The PDK used here is IHP SG13G2 with a modified .lib file: the timing, capacitance and power values were changed, while the .lef, .gds and wire RC files are unchanged. All results below are for the modified .lib, and differ from what the original PDK gives.

`config.mk`:
```
export PLATFORM = ihp-sg13g2
export DESIGN_NAME = zone_alarm_ctrl
export DESIGN_NICKNAME = d
export VERILOG_FILES = /design/src/rtl/zone_alarm_ctrl.sv
export SDC_FILE = /design/constraint.sdc
export NUM_CORES = 1
export LEC_CHECK = 0
export ABC_AREA = 1
export BUFFER_PORTS_ARGS = -buffer_cell sg13g2_buf_2
export CAP_MARGIN = 10
export CORE_AREA = 20 20 83 86
export CTS_BUF_LIST = sg13g2_buf_2
export DETAILED_ROUTE_END_ITERATION = 10
export DIE_AREA = 0 0 103 106
export LIB_FILES = /design/modified/sg13g2_stdcell_typ_1p20V_25C.lib
export PLACE_DENSITY = 0.68
export SYNTH_ARGS = -nofsm -noshare
export SYNTH_HDL_FRONTEND = slang
export SYNTH_SLANG_ARGS = --single-unit
```
`constraint.sdc`:
```
create_clock -name clk -period 1.85 [get_ports clk]
set_input_delay 0.37 -clock clk [delete_from_list [all_inputs] [get_ports clk]]
set_output_delay 0.37 -clock clk [all_outputs]
set_load 0.01 [all_outputs]
```
`src/rtl/zone_alarm_ctrl.sv`:
```
// Intruder-alarm controller for NUM_ZONES sensors: arm/disarm, per-zone bypass, exit/entry delays, sticky trip record.
// Optional feature: define ZONE_ALARM_AUTORESET_EN to fall back from ALARM to ARMED after ALARM_TIMEOUT cycles.
module zone_alarm_ctrl #(
    parameter int                   NUM_ZONES     = 4,
    parameter logic [NUM_ZONES-1:0] ENTRY_ZONES   = 4'b0001,
    parameter int                   EXIT_DELAY    = 16,
    parameter int                   ENTRY_DELAY   = 16,
    parameter int                   ALARM_TIMEOUT = 64
) (
    input  logic                 clk,
    input  logic                 reset,
    input  logic [NUM_ZONES-1:0] zone_open,
    input  logic [NUM_ZONES-1:0] zone_mask,
    input  logic                 arm,
    input  logic                 disarm,
    output logic                 armed,
    output logic                 delay_active,
    output logic                 alarm,
    output logic                 arm_fail,
    output logic [NUM_ZONES-1:0] tripped
);

    localparam int MAX_XE    = (EXIT_DELAY > ENTRY_DELAY) ? EXIT_DELAY : ENTRY_DELAY;
    localparam int MAX_DELAY = (MAX_XE > ALARM_TIMEOUT) ? MAX_XE : ALARM_TIMEOUT;
    localparam int CNT_W     = $clog2(MAX_DELAY + 1);

    localparam logic [CNT_W-1:0] EXIT_LOAD  = CNT_W'(EXIT_DELAY - 1);
    localparam logic [CNT_W-1:0] ENTRY_LOAD = CNT_W'(ENTRY_DELAY - 1);
`ifdef ZONE_ALARM_AUTORESET_EN
    localparam logic [CNT_W-1:0] ALARM_LOAD = CNT_W'(ALARM_TIMEOUT - 1);
`endif

    localparam logic [2:0] S_DISARMED = 3'd0;
    localparam logic [2:0] S_EXIT     = 3'd1;
    localparam logic [2:0] S_ARMED    = 3'd2;
    localparam logic [2:0] S_ENTRY    = 3'd3;
    localparam logic [2:0] S_ALARM    = 3'd4;

    logic [2:0]           state;
    logic [CNT_W-1:0]     cnt;
    logic [NUM_ZONES-1:0] act;
    logic [NUM_ZONES-1:0] act_entry;
    logic [NUM_ZONES-1:0] act_inst;
    logic                 watching;

    assign act       = zone_open & ~zone_mask;
    assign act_entry = act & ENTRY_ZONES;
    assign act_inst  = act & ~ENTRY_ZONES;
    assign watching  = (state == S_ARMED) || (state == S_ENTRY) || (state == S_ALARM);

    assign armed        = (state != S_DISARMED);
    assign delay_active = (state == S_EXIT) || (state == S_ENTRY);
    assign alarm        = (state == S_ALARM);

    always_ff @(posedge clk) begin
        if (reset) begin
            state    <= S_DISARMED;
            cnt      <= '0;
            arm_fail <= 1'b0;
            tripped  <= '0;
        end else begin
            arm_fail <= 1'b0;
            // Trip record accumulates even on the disarm edge; only a fresh arm clears it.
            if (watching) begin
                tripped <= tripped | act;
            end
            if (disarm) begin
                state <= S_DISARMED;
            end else begin
                case (state)
                    S_DISARMED: begin
                        if (arm) begin
                            if (act == '0) begin
                                state   <= S_EXIT;
                                cnt     <= EXIT_LOAD;
                                tripped <= '0;
                            end else begin
                                arm_fail <= 1'b1;
                            end
                        end
                    end
                    S_EXIT: begin
                        if (cnt == '0) begin
                            state <= S_ARMED;
                        end else begin
                            cnt <= cnt - CNT_W'(1);
                        end
                    end
                    S_ARMED: begin
                        if (act_inst != '0) begin
                            state <= S_ALARM;
`ifdef ZONE_ALARM_AUTORESET_EN
                            cnt   <= ALARM_LOAD;
`endif
                        end else if (act_entry != '0) begin
                            state <= S_ENTRY;
                            cnt   <= ENTRY_LOAD;
                        end
                    end
                    S_ENTRY: begin
                        if ((act_inst != '0) || (cnt == '0)) begin
                            state <= S_ALARM;
`ifdef ZONE_ALARM_AUTORESET_EN
                            cnt   <= ALARM_LOAD;
`endif
                        end else begin
                            cnt <= cnt - CNT_W'(1);
                        end
                    end
                    S_ALARM: begin
`ifdef ZONE_ALARM_AUTORESET_EN
                        if (cnt == '0) begin
                            state <= S_ARMED;
                        end else begin
                            cnt <= cnt - CNT_W'(1);
                        end
`else
                        state <= S_ALARM;
`endif
                    end
                    default: begin
                        state <= S_DISARMED;
                    end
                endcase
            end
        end
    end

endmodule
```
`ihp-sg13g2_excerpts/config.mk`:
```
# From ihp-sg13g2/config.mk (excerpt)
# A value set with ?= is a default, which the design's own settings replace.
export DONT_USE_CELLS += \
sg13g2_lgcp_1 \
sg13g2_sighold \
sg13g2_slgcp_1 \
sg13g2_dfrbp_2
export CORE_MARGIN ?= 17.5
export PLACE_DENSITY ?= 0.65
export MIN_ROUTING_LAYER    ?= Metal2
export MAX_ROUTING_LAYER    ?= Metal5
```
`ihp-sg13g2_excerpts/tech.lef`:
```
# From ihp-sg13g2/lef/sg13g2_tech.lef (excerpt)
LAYER Metal1
  TYPE ROUTING ;
  DIRECTION HORIZONTAL ;
  PITCH 0.42 ;
  WIDTH 0.16 ;
END Metal1
LAYER Metal2
  TYPE ROUTING ;
  DIRECTION VERTICAL ;
  PITCH 0.48 ;
  WIDTH 0.20 ;
END Metal2
LAYER Metal3
  TYPE ROUTING ;
  DIRECTION HORIZONTAL ;
  PITCH 0.42 ;
  WIDTH 0.20 ;
END Metal3
LAYER Metal4
  TYPE ROUTING ;
  DIRECTION VERTICAL ;
  PITCH 0.48 ;
  WIDTH 0.20 ;
END Metal4
LAYER Metal5
  TYPE ROUTING ;
  DIRECTION HORIZONTAL ;
  PITCH 0.42 ;
  WIDTH 0.20 ;
END Metal5
# From ihp-sg13g2/lef/sg13g2_stdcell.lef (excerpt)
SITE CoreSite
  CLASS CORE ;
  SIZE 0.48 BY 3.78 ;
END CoreSite
```
`ihp-sg13g2_excerpts/setRC.tcl`:
```
# From ihp-sg13g2/setRC.tcl (excerpt)
# kohm/um and pF/um, for estimates until the routed wires are extracted.
set_layer_rc -layer Metal2 -resistance 2.53519E-03 -capacitance 1.69121E-04
set_layer_rc -layer Metal3 -resistance 1.54329E-03 -capacitance 1.82832E-04
set_layer_rc -layer Metal4 -resistance 6.31424E-04 -capacitance 1.66454E-04
set_layer_rc -layer Metal5 -resistance 6.84051E-04 -capacitance 8.57431E-05
set_wire_rc -signal -resistance 2.07259E-03 -capacitance 1.73072E-04
set_wire_rc -clock -resistance 2.48603E-03 -capacitance 1.44812E-04
```
`ihp-sg13g2_excerpts/modified/cells.lib`:
```
/* modified .lib: these are not the original PDK's values */
/* An excerpt, not the whole library; the values are the modified ones that the flow read. It holds,
   for a selection of cell families, the type with the most instances after synthesis of the first
   run. It also covers part of the worst setup path after synthesis of the first run. Some of that
   path's arcs have their delay table, with only the index points near the path's slews and loads.
   The other tables are samples, cut to their first index points. Other cells, attributes and tables
   are omitted. */
/* /design/modified/sg13g2_stdcell_typ_1p20V_25C.lib (modified) */
library (sg13g2_stdcell_typ_1p20V_25C) {
  delay_model : table_lookup;
  capacitive_load_unit (1,pf);
  leakage_power_unit : "1pW";
  time_unit : "1ns";
  voltage_unit : "1V";
  nom_voltage : 1.2;
  power_lut_template (POWER_7x7ds1) {
    variable_1 : input_transition_time;
    variable_2 : total_output_net_capacitance;
  }
  lu_table_template (TIMING_DELAY_7x7ds1) {
    variable_1 : input_net_transition;
    variable_2 : total_output_net_capacitance;
  }
  power_lut_template (passive_POWER_7x1ds1) {
    variable_1 : input_transition_time;
  }
  cell (sg13g2_a21oi_1) {
    area : 9.072;
    cell_leakage_power : 74.41;
    pin (Y) {
      direction : "output";
      function : "!((A1*A2)+B1)";
      timing () {
        related_pin : "A1";
        timing_sense : negative_unate;
        timing_type : combinational;
        cell_rise (TIMING_DELAY_7x7ds1) {
          index_1 ("0.0186, 0.0966, 0.174");
          index_2 ("0.001, 0.0234, 0.039");
          values ( \
            "0.0661434, 0.251971, 0.378918", \
            "0.102433, 0.297738, 0.425283", \
            "0.122299, 0.336217, 0.465385" \
          );
        }
      }
    }
    pin (A1) {
      direction : "input";
      capacitance : 0.00274267;
      rise_capacitance : 0.00271719;
      fall_capacitance : 0.00276815;
    }
    pin (A2) {
      direction : "input";
      capacitance : 0.00277504;
      rise_capacitance : 0.0028172;
      fall_capacitance : 0.00273288;
    }
    pin (B1) {
      direction : "input";
      capacitance : 0.00261924;
      rise_capacitance : 0.00268341;
      fall_capacitance : 0.00255509;
    }
  }
  cell (sg13g2_buf_1) {
    area : 7.2576;
    cell_leakage_power : 91.5631;
    pin (X) {
      direction : "output";
      function : "A";
      timing () {
        related_pin : "A";
        timing_sense : positive_unate;
        timing_type : combinational;
        cell_rise (TIMING_DELAY_7x7ds1) {
          index_1 ("0.0186, 0.0966, 0.174");
          index_2 ("0.001, 0.0234");
          values ( \
            "0.0919467, 0.213333", \
            "0.153502, 0.276072", \
            "0.192008, 0.315941" \
          );
        }
      }
    }
    pin (A) {
      direction : "input";
      capacitance : 0.00228602;
      rise_capacitance : 0.00231566;
      fall_capacitance : 0.00225639;
    }
  }
  cell (sg13g2_dfrbpq_1) {
    area : 48.9888;
    cell_leakage_power : 255.258;
    pin (Q) {
      direction : "output";
      function : "IQ";
      timing () {
        related_pin : "CLK";
        timing_sense : non_unate;
        timing_type : rising_edge;
        cell_fall (TIMING_DELAY_7x7ds1) {
          index_1 ("0.0186, 0.0966, 0.174");
          index_2 ("0.001, 0.0234, 0.039");
          values ( \
            "0.253027, 0.342954, 0.399719", \
            "0.314706, 0.404839, 0.461829", \
            "0.35617, 0.446255, 0.503183" \
          );
        }
      }
    }
    pin (CLK) {
      direction : "input";
      capacitance : 0.00246502;
      rise_capacitance : 0.00264272;
      fall_capacitance : 0.00225769;
      internal_power () {
        rise_power (passive_POWER_7x1ds1) {
          index_1 ("0.0186, 0.0966");
          values ( \
            "0.0115991, 0.0111935" \
          );
        }
      }
    }
    pin (D) {
      direction : "input";
      capacitance : 0.00126346;
      rise_capacitance : 0.00125448;
      fall_capacitance : 0.00127245;
    }
    pin (RESET_B) {
      direction : "input";
      capacitance : 0.00452713;
      rise_capacitance : 0.00453597;
      fall_capacitance : 0.00451976;
    }
    ff (IQ,IQN) {
      clear : "RESET_B'";
      clocked_on : "CLK";
      next_state : "D";
    }
  }
  cell (sg13g2_inv_1) {
    area : 5.4432;
    cell_leakage_power : 40.9521;
    pin (Y) {
      direction : "output";
      function : "!(A)";
      timing () {
        related_pin : "A";
        timing_sense : negative_unate;
        timing_type : combinational;
        cell_rise (TIMING_DELAY_7x7ds1) {
          index_1 ("0.0186, 0.0966, 0.174");
          index_2 ("0.001, 0.0234");
          values ( \
            "0.0228268, 0.0942356", \
            "0.0442151, 0.141391", \
            "0.0548998, 0.178743" \
          );
        }
      }
    }
    pin (A) {
      direction : "input";
      capacitance : 0.00263805;
      rise_capacitance : 0.00268566;
      fall_capacitance : 0.00259045;
    }
  }
  cell (sg13g2_nand2_1) {
    area : 7.2576;
    cell_leakage_power : 45.4975;
    pin (Y) {
      direction : "output";
      function : "!(A*B)";
      internal_power () {
        related_pin : "B";
        rise_power (POWER_7x7ds1) {
          index_1 ("0.0186, 0.0966");
          index_2 ("0.001, 0.0234, 0.039");
          values ( \
            "0.00257032, 0.00276473, 0.00273221", \
            "0.00236931, 0.00258536, 0.0025922" \
          );
        }
      }
    }
    pin (A) {
      direction : "input";
      capacitance : 0.00334768;
      rise_capacitance : 0.00339606;
      fall_capacitance : 0.0032993;
    }
    pin (B) {
      direction : "input";
      capacitance : 0.00345462;
      rise_capacitance : 0.00359139;
      fall_capacitance : 0.00331783;
    }
  }
  cell (sg13g2_nand3_1) {
    area : 9.072;
    pin (Y) {
      direction : "output";
      function : "!(A*B*C)";
      timing () {
        related_pin : "A";
        timing_sense : negative_unate;
        timing_type : combinational;
        cell_fall (TIMING_DELAY_7x7ds1) {
          index_1 ("0.0966, 0.174");
          index_2 ("0.001, 0.0234, 0.039");
          values ( \
            "0.0902468, 0.282205, 0.403876", \
            "0.111323, 0.328028, 0.452106" \
          );
        }
      }
    }
    pin (A) {
      direction : "input";
      capacitance : 0.00334053;
      rise_capacitance : 0.00338226;
      fall_capacitance : 0.00329881;
    }
    pin (B) {
      direction : "input";
      capacitance : 0.00349101;
      rise_capacitance : 0.0036133;
      fall_capacitance : 0.00336872;
    }
    pin (C) {
      direction : "input";
      capacitance : 0.00345584;
      rise_capacitance : 0.00359629;
      fall_capacitance : 0.00331538;
    }
  }
  cell (sg13g2_nor2_1) {
    area : 7.2576;
    cell_leakage_power : 49.7541;
    pin (Y) {
      direction : "output";
      function : "!(A+B)";
      timing () {
        related_pin : "B";
        timing_sense : negative_unate;
        timing_type : combinational;
        cell_rise (TIMING_DELAY_7x7ds1) {
          index_1 ("0.0186, 0.0966, 0.174");
          index_2 ("0.001, 0.0234, 0.039");
          values ( \
            "0.0411147, 0.194745, 0.299253", \
            "0.0676492, 0.235698, 0.340322", \
            "0.0819821, 0.274281, 0.380398" \
          );
        }
      }
      internal_power () {
        related_pin : "B";
        rise_power (POWER_7x7ds1) {
          index_1 ("0.0186, 0.0966");
          index_2 ("0.001, 0.0234, 0.039");
          values ( \
            "0.00420818, 0.00499528, 0.005", \
            "0.00405103, 0.00451809, 0.00458501" \
          );
        }
      }
    }
    pin (A) {
      direction : "input";
      capacitance : 0.00297987;
      rise_capacitance : 0.00295194;
      fall_capacitance : 0.0030078;
    }
    pin (B) {
      direction : "input";
      capacitance : 0.00286068;
      rise_capacitance : 0.00293291;
      fall_capacitance : 0.00278843;
    }
  }
  cell (sg13g2_nor2_2) {
    area : 10.8864;
    pin (Y) {
      direction : "output";
      function : "!(A+B)";
      timing () {
        related_pin : "B";
        timing_sense : negative_unate;
        timing_type : combinational;
        cell_rise (TIMING_DELAY_7x7ds1) {
          index_1 ("0.0186, 0.0966");
          index_2 ("0.0234, 0.039, 0.0648");
          values ( \
            "0.115208, 0.168171, 0.254923", \
            "0.154561, 0.208713, 0.296073" \
          );
        }
      }
    }
    pin (A) {
      direction : "input";
      capacitance : 0.00568725;
      rise_capacitance : 0.00564245;
      fall_capacitance : 0.00573206;
    }
    pin (B) {
      direction : "input";
      capacitance : 0.00549223;
      rise_capacitance : 0.0056361;
      fall_capacitance : 0.00534836;
    }
  }
  cell (sg13g2_nor3_1) {
    area : 9.072;
    pin (Y) {
      direction : "output";
      function : "!(A+B+C)";
      timing () {
        related_pin : "C";
        timing_sense : negative_unate;
        timing_type : combinational;
        cell_fall (TIMING_DELAY_7x7ds1) {
          index_1 ("0.0186, 0.0966");
          index_2 ("0.001, 0.0234");
          values ( \
            "0.0276824, 0.0850361", \
            "0.0550111, 0.138554" \
          );
        }
      }
    }
    pin (A) {
      direction : "input";
      capacitance : 0.00295076;
      rise_capacitance : 0.00291073;
      fall_capacitance : 0.00299078;
    }
    pin (B) {
      direction : "input";
      capacitance : 0.00296181;
      rise_capacitance : 0.0029524;
      fall_capacitance : 0.00297124;
    }
    pin (C) {
      direction : "input";
      capacitance : 0.00284078;
      rise_capacitance : 0.00291666;
      fall_capacitance : 0.00276491;
    }
  }
  cell (sg13g2_nor4_2) {
    area : 21.7728;
    pin (Y) {
      direction : "output";
      function : "!(A+B+C+D)";
      timing () {
        related_pin : "D";
        timing_sense : negative_unate;
        timing_type : combinational;
        cell_rise (TIMING_DELAY_7x7ds1) {
          index_1 ("0.174, 0.3294");
          index_2 ("0.001, 0.0468");
          values ( \
            "0.121116, 0.45569", \
            "0.150114, 0.522452" \
          );
        }
      }
    }
    pin (A) {
      direction : "input";
      capacitance : 0.0056437;
      rise_capacitance : 0.0055785;
      fall_capacitance : 0.00570889;
    }
    pin (B) {
      direction : "input";
      capacitance : 0.00560282;
      rise_capacitance : 0.00558581;
      fall_capacitance : 0.00561981;
    }
    pin (C) {
      direction : "input";
      capacitance : 0.00555862;
      rise_capacitance : 0.00558615;
      fall_capacitance : 0.00553109;
    }
    pin (D) {
      direction : "input";
      capacitance : 0.00542329;
      rise_capacitance : 0.00560431;
      fall_capacitance : 0.00524227;
    }
  }
  cell (sg13g2_o21ai_1) {
    area : 9.072;
    cell_leakage_power : 107.644;
    pin (Y) {
      direction : "output";
      function : "!((A1+A2)*B1)";
      timing () {
        related_pin : "A1";
        timing_sense : negative_unate;
        timing_type : combinational;
        cell_rise (TIMING_DELAY_7x7ds1) {
          index_1 ("0.0186, 0.0966");
          index_2 ("0.001, 0.0234");
          values ( \
            "0.113631, 0.380166", \
            "0.162092, 0.435254" \
          );
        }
      }
    }
    pin (A1) {
      direction : "input";
      capacitance : 0.00384357;
      rise_capacitance : 0.00394917;
      fall_capacitance : 0.00373797;
    }
    pin (A2) {
      direction : "input";
      capacitance : 0.00380828;
      rise_capacitance : 0.0040214;
      fall_capacitance : 0.00359517;
    }
    pin (B1) {
      direction : "input";
      capacitance : 0.00365898;
      rise_capacitance : 0.00376157;
      fall_capacitance : 0.00355639;
    }
  }
  cell (sg13g2_tiehi) {
    area : 7.2576;
    cell_leakage_power : 24.3878;
    pin (L_HI) {
      direction : "output";
      function : "1";
    }
  }
  cell (sg13g2_xnor2_1) {
    area : 14.5152;
    cell_leakage_power : 122.703;
    pin (Y) {
      direction : "output";
      function : "!(A^B)";
      timing () {
        related_pin : "A";
        timing_sense : non_unate;
        timing_type : combinational;
        cell_rise (TIMING_DELAY_7x7ds1) {
          index_1 ("0.0186, 0.0966, 0.174");
          index_2 ("0.001, 0.0234");
          values ( \
            "0.0630995, 0.216241", \
            "0.0950478, 0.253556", \
            "0.114895, 0.285786" \
          );
        }
      }
    }
    pin (A) {
      direction : "input";
      capacitance : 0.00612775;
      rise_capacitance : 0.00616393;
      fall_capacitance : 0.00609157;
    }
    pin (B) {
      direction : "input";
      capacitance : 0.00554626;
      rise_capacitance : 0.00556947;
      fall_capacitance : 0.00552304;
    }
  }
}
```
Results with the modified .lib:
======== Use of the excerpt's cells after synthesis of the first run ========
cells by type
  cell type                     number  total area (µm²)
  nor2_1                        31      225.0
  nor3_1                        23      208.7
  inv_1                         18      98.0
  dfrbpq_1                      15      734.8
  nand2_1                       14      101.6
  a21oi_1                       7       63.5
  nor2_2                        3       32.7
  xnor2_1                       2       29.0
  nor4_2                        1       21.8
  nand3_1                       1       9.1
  o21ai_1                       1       9.1
  buf_1                         1       7.3
  tiehi                         1       7.3
  types not in the excerpt (7)  14      152.4
  all cells                     132     1700.1

======== Worst setup path after synthesis of the first run, arc by arc ========
OpenSTA, ideal clock, no wires.
start of the path
  kind .................................... reg2reg
  clock arrival at the launching flip-flop .. 0.0000 ns
arc by arc
  cell type  timing arc  edges         input slew (ns)  fanout  output load (pF)  cell delay (ns)
  dfrbpq_1   CLK -> Q    rise -> fall  0.0000           4       0.0154            0.2959
  nor2_2     A -> Y      fall -> rise  0.0913           5       0.0154            0.1260
  nand3_1    A -> Y      rise -> fall  0.1023           5       0.0196            0.2530
  nor4_2     D -> Y      fall -> rise  0.2427           4       0.0119            0.2174
  nor2_1     B -> Y      rise -> fall  0.2144           1       0.0054            0.0922
  nor2_2     B -> Y      fall -> rise  0.0671           8       0.0260            0.1487
  nor2_2     A -> Y      rise -> fall  0.1480           7       0.0195            0.1176
  nor2_1     B -> Y      fall -> rise  0.0785           1       0.0029            0.0756
  nor3_1     C -> Y      rise -> fall  0.0634           1       0.0013            0.0442
at the end point
  data arrival time ....................... 1.3707 ns
  data required time ...................... 1.6313 ns
  path slack .............................. 0.2606 ns

Results with the modified .lib:
==> impl_metrics.json, run 1 <==
{
  "outcome": "complete, no violations",
  "netlist_instances": 132,
  "well_tap_count": 0,
  "die_w_um": 103,
  "startpoint_type": "flip-flop",
  "swShare_pct": 20.24,
  "antenna_found_initial": 0,
  "synth_sequential_area_ratio_pct": 43.22,
  "slew_violations": 0,
  "fmax_mhz": 569.2,
  "p_comb_share_pct": 20.8,
  "peakVddDrop_mv": 8.771,
  "drv_fanout": 0,
  "core_um2": 3774,
  "hpwl_um": 2594,
  "grt-ovfl-total": 0,
  "routed_wl_um": 3317,
  "power_leakage_nw": 50.41,
  "synth_compound_area_share_pct": 5.016,
  "synth_top_area_share_pct": 43.22,
  "tightest_slew_ns": 0.2443,
  "p_int_mw": 0.6273,
  "period_share_pct": 94.97,
  "port_buffers": 19,
  "die-area_um2": 10920,
  "dr_total_vias": 937,
  "cp-end-kind": "flip-flop",
  "hold_buffers": 0,
  "crit_arrival_ns": 1.94,
  "synth_comb_area_leader": "simple AND/OR/NAND/NOR gates",
  "finalSetupTns_ns": 0,
  "drv_cap": 0,
  "grt_use_total_pct": 4.768,
  "place_area_um2": 2003,
  "gp_congestion": 0.5294,
  "synth-xor-area-share_pct": 2.561,
  "hold_violations": 0,
  "cts_tree": "built",
  "clock-sinks": 15,
  "grt_pass1_vias": 995,
  "muxShareOfSynthArea_pct": 0,
  "synth.avg_cell_area_um2": 12.88,
  "drt_iter0_markers": 92,
  "num-fill-cells": 246,
  "finalWorstSetupSlack_ns": 0.09308,
  "design_area_um2": 2094,
  "clk-insertion-delay-late_ns": 0.40,
  "seqCellArea_um2": 743.9,
  "multi_input_area_um2": 867.3,
  "setup_violations": 0,
  "synth_area_um2": 1700,
  "viasPerCell": 5.294,
  "synth.distinct_cells": 20,
  "power_frac_seq_pct": 62.8,
  "crit_fanout": 8,
  "cellPowerDensity_nw_per_um2": 375.6,
  "drc": 0,
  "drive_gt1_share_pct": 20.90,
  "required_ns": 2.03,
  "htree_levels": 2,
  "pre_cts_slack_ns": -0.08404,
  "num_io_pins": 20,
  "fin_nets": 190,
  "min_period_ns": 1.757,
  "power_frac_clock_pct": 16.4,
  "clk_pin_slew_ns": 0.08,
  "synth_top_area_cell": "dfrbpq_1",
  "cts_buffers": 5,
  "grt_max_degree": 9,
  "ys_ff_latch": 15,
  "holdWs_ns": 0.2806,
  "die_y_um": 106,
  "area_growth_pct": 23.16,
  "ys_top_cells_by_area": "dfrbpq_1, nor2_1, nor3_1, nand2_1, inv_1",
  "fin_skew_ns": 0.02523,
  "first_pass_iters": 4,
  "rows": 16,
  "p_total_mw": 0.7865,
  "antenna_cells": 0,
  "p_switching_mw": 0.1591,
  "clockBufferDepth": 2,
  "initial_utilization_pct": 45.05,
  "rsz0062_at_grt": "yes",
  "grt_pass1_wl_um": 5536,
  "ys.warnings.count": 1,
  "ant_nets": 0,
  "maxSlewHeadroom_pct": 90.26,
  "root_buffer": "buf_2",
  "wl_per_cell_um": 18.74,
  "hp-class": "input port to flip-flop",
  "synth_simple_gate_area_share_pct": 42.58,
  "crit_type": "flip-flop to flip-flop"
}
synthesized netlist by cell type:
library cell,number
nor2_1,31
nor3_1,23
inv_1,18
dfrbpq_1,15
nand2_1,14
a21oi_1,7
nor2b_1,4
nand3b_1,3
nor2_2,3
nand2b_1,2
nor4_1,2
xnor2_1,2
a21o_1,1
buf_1,1
nand2_2,1
nand3_1,1
nor4_2,1
o21ai_1,1
tiehi,1
xor2_1,1
critical path: stages (launching register included):
cell      delay, ns
dfrbpq_2       0.35
nor2_2         0.13
nand3_1        0.25
nor4_2         0.25
nand2_1        0.14
nand2_2        0.15
nor2_2         0.12
nor2_1         0.11
nor3_2         0.06
cells by family after synthesis:
kind of cell    after synthesis
flops                        15
xor+xnor                      3
other cells                   1
simple gates                 85
buf+inv                      19
compound gates                9
stage by stage:
step           std cells  utilization, %
2_1_floorplan        146               -
3_3_place_gp         169           53.08
3_5_place_dp         169           53.08
4_1_cts              175           54.42
5_1_grt              177           55.48
6_report             177           55.48
final timing paths:
check	start	to	slack, ns	cells after the start
worst max register to register	cnt[0]$_SDFFE_PP0P_	cnt[0]$_SDFFE_PP0P_	0.09	8
worst min-delay path	arm	arm_fail$_SDFF_PP0_	0.28	3
worst max-delay path	cnt[0]$_SDFFE_PP0P_	cnt[0]$_SDFFE_PP0P_	0.09	8
worst min register to register	cnt[3]$_SDFFE_PP0P_	cnt[3]$_SDFFE_PP0P_	0.50	2
metal layers:
| layer | share of wire, % | wire length [um] | up-vias | global-route usage, % |
|---|---|---|---|---|
| Metal5 | 0 | 0 | - | 0 |
| Metal4 | 0.99 | 33 | 0 | 0 |
| Metal3 | 45 | 1493 | 9 | 7.307 |
| Metal2 | 54 | 1789 | 420 | 12.55 |
| Metal1 | - | - | 508 | - |
layout by cell type, fill, tap and decap left out:
cell type / instances
nor2_1: 31
buf_2: 25
nor3_1: 21
inv_1: 19
tiehi: 15
nand2_1: 14
dfrbpq_1: 10
a21oi_1: 7
buf_1: 6
dfrbpq_2: 5
nor2b_1: 4
nand3b_1: 3
nor2_2: 3
nor3_2: 2
nand2b_1: 2
nor4_1: 2
xnor2_1: 2
a21o_1: 1
nand3_1: 1
nor4_2: 1
nand2_2: 1
xor2_1: 1
o21ai_1: 1
state kept, by name, indices dropped and copies added (netlist names):
signal,flops
state,3
tripped,4
arm_fail,1
cnt,7
final cells by class:
cell class | instances | area share (%)
tie | 15 | 5.199
timing repair buffer | 26 | 10.75
inverter | 18 | 4.679
multi-input combinational | 97 | 41.42
clock inverter | 1 | 0.2600
clock buffer | 5 | 2.166
sequential | 15 | 35.53
power by group through the flow:
stage	sequential (mW)	clock, mW	combinational (mW)
2_1_floorplan	0.502	0	0.117
3_3_place_gp	0.504	0	0.150
3_5_place_dp	0.504	0	0.153
4_1_cts	0.491	0.133	0.154
5_1_grt	0.494	0.149	0.183
6_report	0.494	0.129	0.164
repair_timing:
item                       in CTS  in global routing
setup endpoints to repair       0                  8
resized for setup               0                  8
setup buffers                   0                  2
No activity file was read; power rests on OpenSTA's default activity.
==> inputs of run 2 (changes only) <==
REMOVE_ABC_BUFFERS = 1   (was not set)
Results with the modified .lib:
==> impl_metrics.json, run 2 (synthesized netlist as in run 1, its figures left out) <==
{
  "well_tap_count": 0,
  "setup_violations": 0,
  "drive_gt1_share_pct": 22.29,
  "htree_levels": 2,
  "required_ns": 2.04,
  "area_growth_pct": 22.95,
  "cellPowerDensity_nw_per_um2": 374.6,
  "grt_pass1_wl_um": 5176,
  "p_comb_share_pct": 20.6,
  "hold_depth": 3,
  "initial_utilization_pct": 45.05,
  "cpMaxStageDelayCell": "dfrbpq_2",
  "dp.cells": 168,
  "ant_nets": 0,
  "maxSlewHeadroom_pct": 89.86,
  "rsz0062_at_grt": "yes",
  "die_y_um": 106,
  "port_buffers": 19,
  "grt_use_metal2_pct": 11.17,
  "p_int_mw": 0.6253,
  "rows": 16,
  "grt-ovfl-total": 0,
  "period_share_pct": 95.17,
  "reg2reg_slack_ns": 0.09,
  "outcome": "complete, no violations",
  "fmax_mhz": 568.0,
  "power_frac_clock_pct": 16.4,
  "fin_skew_ns": 0.009930,
  "peakVddDrop_mv": 6.843,
  "cts_tree": "built",
  "dr_total_vias": 938,
  "gp_congestion": 0.5308,
  "power_leakage_nw": 50.47,
  "startpoint_type": "flip-flop",
  "tightest_slew_ns": 0.2543,
  "viasPerCell": 5.360,
  "clock-sinks": 15,
  "path_common_cell": "nor2_2",
  "hold_violations": 0,
  "largest_reg_flops": 7,
  "drv_fanout": 0,
  "use_metal3_pct": 7.307,
  "clk-insertion-delay-late_ns": 0.38,
  "power_frac_seq_pct": 63.1,
  "use_metal4_pct": 0,
  "root_buffer": "buf_2",
  "top_regs": "cnt x7, tripped x4, state x3",
  "min_period_ns": 1.761,
  "cpPeakStageDelay_ns": 0.37,
  "antenna_cells": 0,
  "grt_use_total_pct": 4.479,
  "regMostFlops": "cnt",
  "grt_pass1_vias": 951,
  "drv_cap": 0,
  "finalSetupTns_ns": 0,
  "holdWs_ns": 0.2880,
  "fin_nets": 188,
  "routed_wl_um": 3180,
  "num_io_pins": 20,
  "cp-end-kind": "flip-flop",
  "cts_buffers": 5,
  "crit_type": "flip-flop to flip-flop",
  "design_area_um2": 2090,
  "worstReg2RegEnd": "cnt[0]$_SDFFE_PP0P_",
  "crit_arrival_ns": 1.95,
  "r2r-start": "cnt[0]$_SDFFE_PP0P_",
  "grt_busiest_layer": "Metal2",
  "grt_max_degree": 9,
  "ff2ff_path_depth": 8,
  "clk_pin_slew_ns": 0.08,
  "wl_per_cell_um": 18.17,
  "worstHoldEndpoint": "arm_fail$_SDFF_PP0_",
  "die_w_um": 103,
  "stdcell_count": 175,
  "drc": 0,
  "swShare_pct": 20.13,
  "mostFrequentLayoutCells": "nor2_1, buf_2, nor3_1",
  "layout_commonest_cell": "nor2_1",
  "drt_iter0_markers": 28,
  "hp-class": "input port to flip-flop",
  "crit_fanout": 8,
  "die-area_um2": 10920,
  "core_um2": 3774,
  "path_cells": "nor2_2 -> nand3_1 -> nor4_2 -> nor2_1 -> nor2_2 -> nor2_2 -> nor2_1 -> nor3_2",
  "clockBufferDepth": 2,
  "p_switching_mw": 0.1576,
  "hpwl_um": 2566,
  "slew_violations": 0,
  "hold_start": "arm",
  "first_pass_iters": 4,
  "place_area_um2": 1996,
  "antenna_found_initial": 0
}
==> run 2: cell types whose count changed in the layout (fill, tap and decap cells not counted), sizes merged <==
cell	before	now
buf	31	29
==> run 2: per-stage QoR <==
stage	util, %	setup WS (ns)	power (mW)
after floorplan	-	0.2745	0.6179
after global placement	52.88	0.02823	0.6545
after detailed placement	52.88	-0.04447	0.6572
after CTS	54.23	0.03431	0.7785
after global routing	55.38	-0.04832	0.8176
final	55.38	0.08937	0.7829
==> run 2: cell type report <==
cell class | count | area (um2)
Timing Repair Buffer | 24 | 210.5
Multi-Input combinational cell | 97 | 880.0
Clock inverter | 1 | 5.443
Tie cell | 15 | 108.9
Sequential cell | 15 | 742.1
Inverter | 18 | 97.98
Fill cell | 240 | 1684
Clock buffer | 5 | 45.36
==> run 2: power by group through the flow <==
stage                     Sequential, mW  Combinational, mW  Clock (mW)
final                              0.494              0.161       0.128
after global routing               0.494              0.176       0.147
after CTS                          0.491              0.153       0.134
after detailed placement           0.504              0.153           0
after global placement             0.504              0.151           0
after floorplan                    0.502              0.116           0
==> run 2: repair_timing <==
item / in CTS / in global routing
hold buffers: 0 / 0
hold endpoints to repair: 0 / 0
setup buffers: 0 / 1
gates resized for setup: 0 / 10
endpoints found under the setup margin: 0 / 9
==> run 2: worst max-delay path, delay by kind of cell (launching register included) <==
kind	cells	cell delay (ns)
flip-flops	1	0.37
AND/OR/NAND/NOR	8	1.21
==> run 2: worst max-delay path by stage <==
stage                               start             endpoint  slack [ns]  cells after the start
floorplan             cnt[0]$_SDFFE_PP0P_  cnt[0]$_SDFFE_PP0P_        0.27                      8
global placement             zone_open[3]  cnt[4]$_SDFFE_PP0P_        0.03                     12
detailed placement           zone_open[3]  cnt[4]$_SDFFE_PP0P_       -0.04                     12
CTS                 state[0]$_SDFFE_PP0P_         delay_active        0.03                      4
global route          cnt[0]$_SDFFE_PP0P_  cnt[0]$_SDFFE_PP0P_       -0.05                      8
finish                cnt[0]$_SDFFE_PP0P_  cnt[0]$_SDFFE_PP0P_        0.09                      8
==> run 2: layer usage <==
metal,up-vias,routed length [um]
Metal1,506,-
Metal2,410,1617
Metal3,22,1444
Metal4,0,118
Metal5,-,0
==> inputs of run 3 (changes only) <==
GPL_TIMING_DRIVEN = 0   (was not set)
REMOVE_ABC_BUFFERS = not set   (was 1)
TNS_END_PERCENT = 100   (was not set)
Results with the modified .lib:
==> impl_metrics.json, run 3 (synthesized netlist as in run 1, its figures left out) <==
{
  "power_leakage_nw": 49.21,
  "path_common_cell": "nor3_1",
  "crit_family": "simple AND/OR/NAND/NOR gates",
  "clk_pin_slew_ns": 0.09,
  "gp_congestion": 0.5358,
  "largest_reg_flops": 7,
  "drc": 0,
  "clk-insertion-delay-late_ns": 0.39,
  "fmax_mhz": 553.6,
  "grt_pass1_vias": 841,
  "path_cells": "nor2_2 -> nand3_1 -> nor4_2 -> nand2_1 -> nand2_2 -> buf_1 -> nor3_1 -> nor3_1",
  "hp-class": "input port to flip-flop",
  "path_buf_inv": 1,
  "core_um2": 3774,
  "routed_wl_um": 3287,
  "crit_fanout": 8,
  "wl_metal3_um": 1488,
  "dr_total_vias": 936,
  "drv_fanout": 0,
  "p_total_mw": 0.7998,
  "initial_utilization_pct": 45.05,
  "startpoint_type": "flip-flop",
  "viasPerCell": 5.115,
  "drive_gt1_share_pct": 21.86,
  "cp-end-kind": "flip-flop",
  "finalWorstSetupSlack_ns": 0.04375,
  "peakVddDrop_mv": 1.921,
  "layout_commonest_cell": "nor2_1",
  "ant_nets": 0,
  "slew_violations": 0,
  "drt_iter0_markers": 56,
  "grt-ovfl-total": 0,
  "clock-sinks": 15,
  "fin_skew_ns": 0.01313,
  "pre_cts_slack_ns": -0.1493,
  "clockBufferDepth": 2,
  "antenna_cells": 0,
  "rsz0062_at_grt": "yes",
  "die-area_um2": 10920,
  "fin_nets": 196,
  "area_growth_pct": 26.36,
  "die_y_um": 106,
  "maxSlewHeadroom_pct": 87.20,
  "root_buffer": "buf_2",
  "cts_tree": "built",
  "crit_type": "flip-flop to flip-flop",
  "antenna_found_initial": 0,
  "outcome": "complete, no violations",
  "grt_max_degree": 9,
  "die_w_um": 103,
  "htree_levels": 2,
  "well_tap_count": 0,
  "wl_per_cell_um": 17.96,
  "hold_violations": 0,
  "mostFrequentLayoutCells": "nor2_1, buf_2, nor3_1",
  "period_share_pct": 97.63,
  "grt_use_total_pct": 4.364,
  "top_regs": "cnt x7, tripped x4, state x3",
  "crit_arrival_ns": 1.95,
  "first_pass_iters": 4,
  "cts_buffers": 5,
  "port_buffers": 18,
  "rows": 16,
  "route.metal4.wl_um": 128,
  "setup_violations": 0,
  "cellPowerDensity_nw_per_um2": 372.3,
  "place_area_um2": 1972,
  "design_area_um2": 2148,
  "required_ns": 2.00,
  "cpPeakStageDelay_ns": 0.35,
  "regMostFlops": "cnt",
  "stdcell_count": 183,
  "min_period_ns": 1.806,
  "drv_cap": 0,
  "tightest_slew_ns": 0.3209,
  "num_io_pins": 20,
  "grt_pass1_wl_um": 4946,
  "drt-metal2-wl_um": 1670,
  "cpMaxStageDelayCell": "dfrbpq_2",
  "num-fill-cells": 242,
  "dp.cells": 165,
  "hpwl_um": 2478
}
==> run 3: cell types whose count changed in the layout (fill, tap and decap cells not counted), sizes merged <==
cell / previous run / this run
buf: 29 / 37
==> run 3: final cells by class <==
class | count | area, um2 | share of cell area, %
Timing Repair Buffer | 31 | 259.5 | 12.08
Clock inverter | 1 | 5.443 | 0.2534
Inverter | 18 | 101.6 | 4.730
Multi-Input combinational cell | 97 | 878.2 | 40.88
Buffer | 1 | 7.258 | 0.3378
Sequential cell | 15 | 742.1 | 34.54
Tie cell | 15 | 108.9 | 5.068
Clock buffer | 5 | 45.36 | 2.111
==> run 3: where the power goes <==
group | internal (mW) | total (mW) | switching [mW]
Combinational | 0.0963 | 0.178 | 0.0812
Clock | 0.0576 | 0.129 | 0.0716
Sequential | 0.482 | 0.493 | 0.0105
==> run 3: worst paths after layout <==
path,slack (ns),from,endpoint,cells after the start
worst max register to register,0.04,cnt[1]$_SDFFE_PP0P_,cnt[1]$_SDFFE_PP0P_,8
worst min register to register,0.49,cnt[2]$_SDFFE_PP0P_,cnt[2]$_SDFFE_PP0P_,2
worst min-delay path,0.21,reset,cnt[2]$_SDFFE_PP0P_,2
worst max-delay path,0.04,cnt[1]$_SDFFE_PP0P_,cnt[1]$_SDFFE_PP0P_,8
==> run 3: repair_timing <==
action / 4_1_cts / 5_1_grt
pin swaps: 1 / 7
cloned: 0 / 0
setup endpoints to repair: 8 / 14
setup buffers: 2 / 10
gates resized for setup: 0 / 11
hold buffers: 0 / 0
==> run 3: metal layers <==
metal / track usage, % / share of wire (%) / vias up
Metal5: 0 / 0 / -
Metal4: 0 / 3.9 / 0
Metal3: 6.912 / 45 / 20
Metal2: 11.17 / 51 / 396
Metal1: - / - / 520
==> run 3: metrics by stage <==
step                      utilization (%)  setup TNS [ns]  hold slack [ns]
after floorplan                         -               0           0.4339
after global placement              52.07         -0.7513           0.4527
after detailed placement            52.26         -0.8963           0.4547
after CTS                           54.04               0           0.1967
after global routing                56.92         -0.1571           0.1692
final                               56.92               0           0.2055
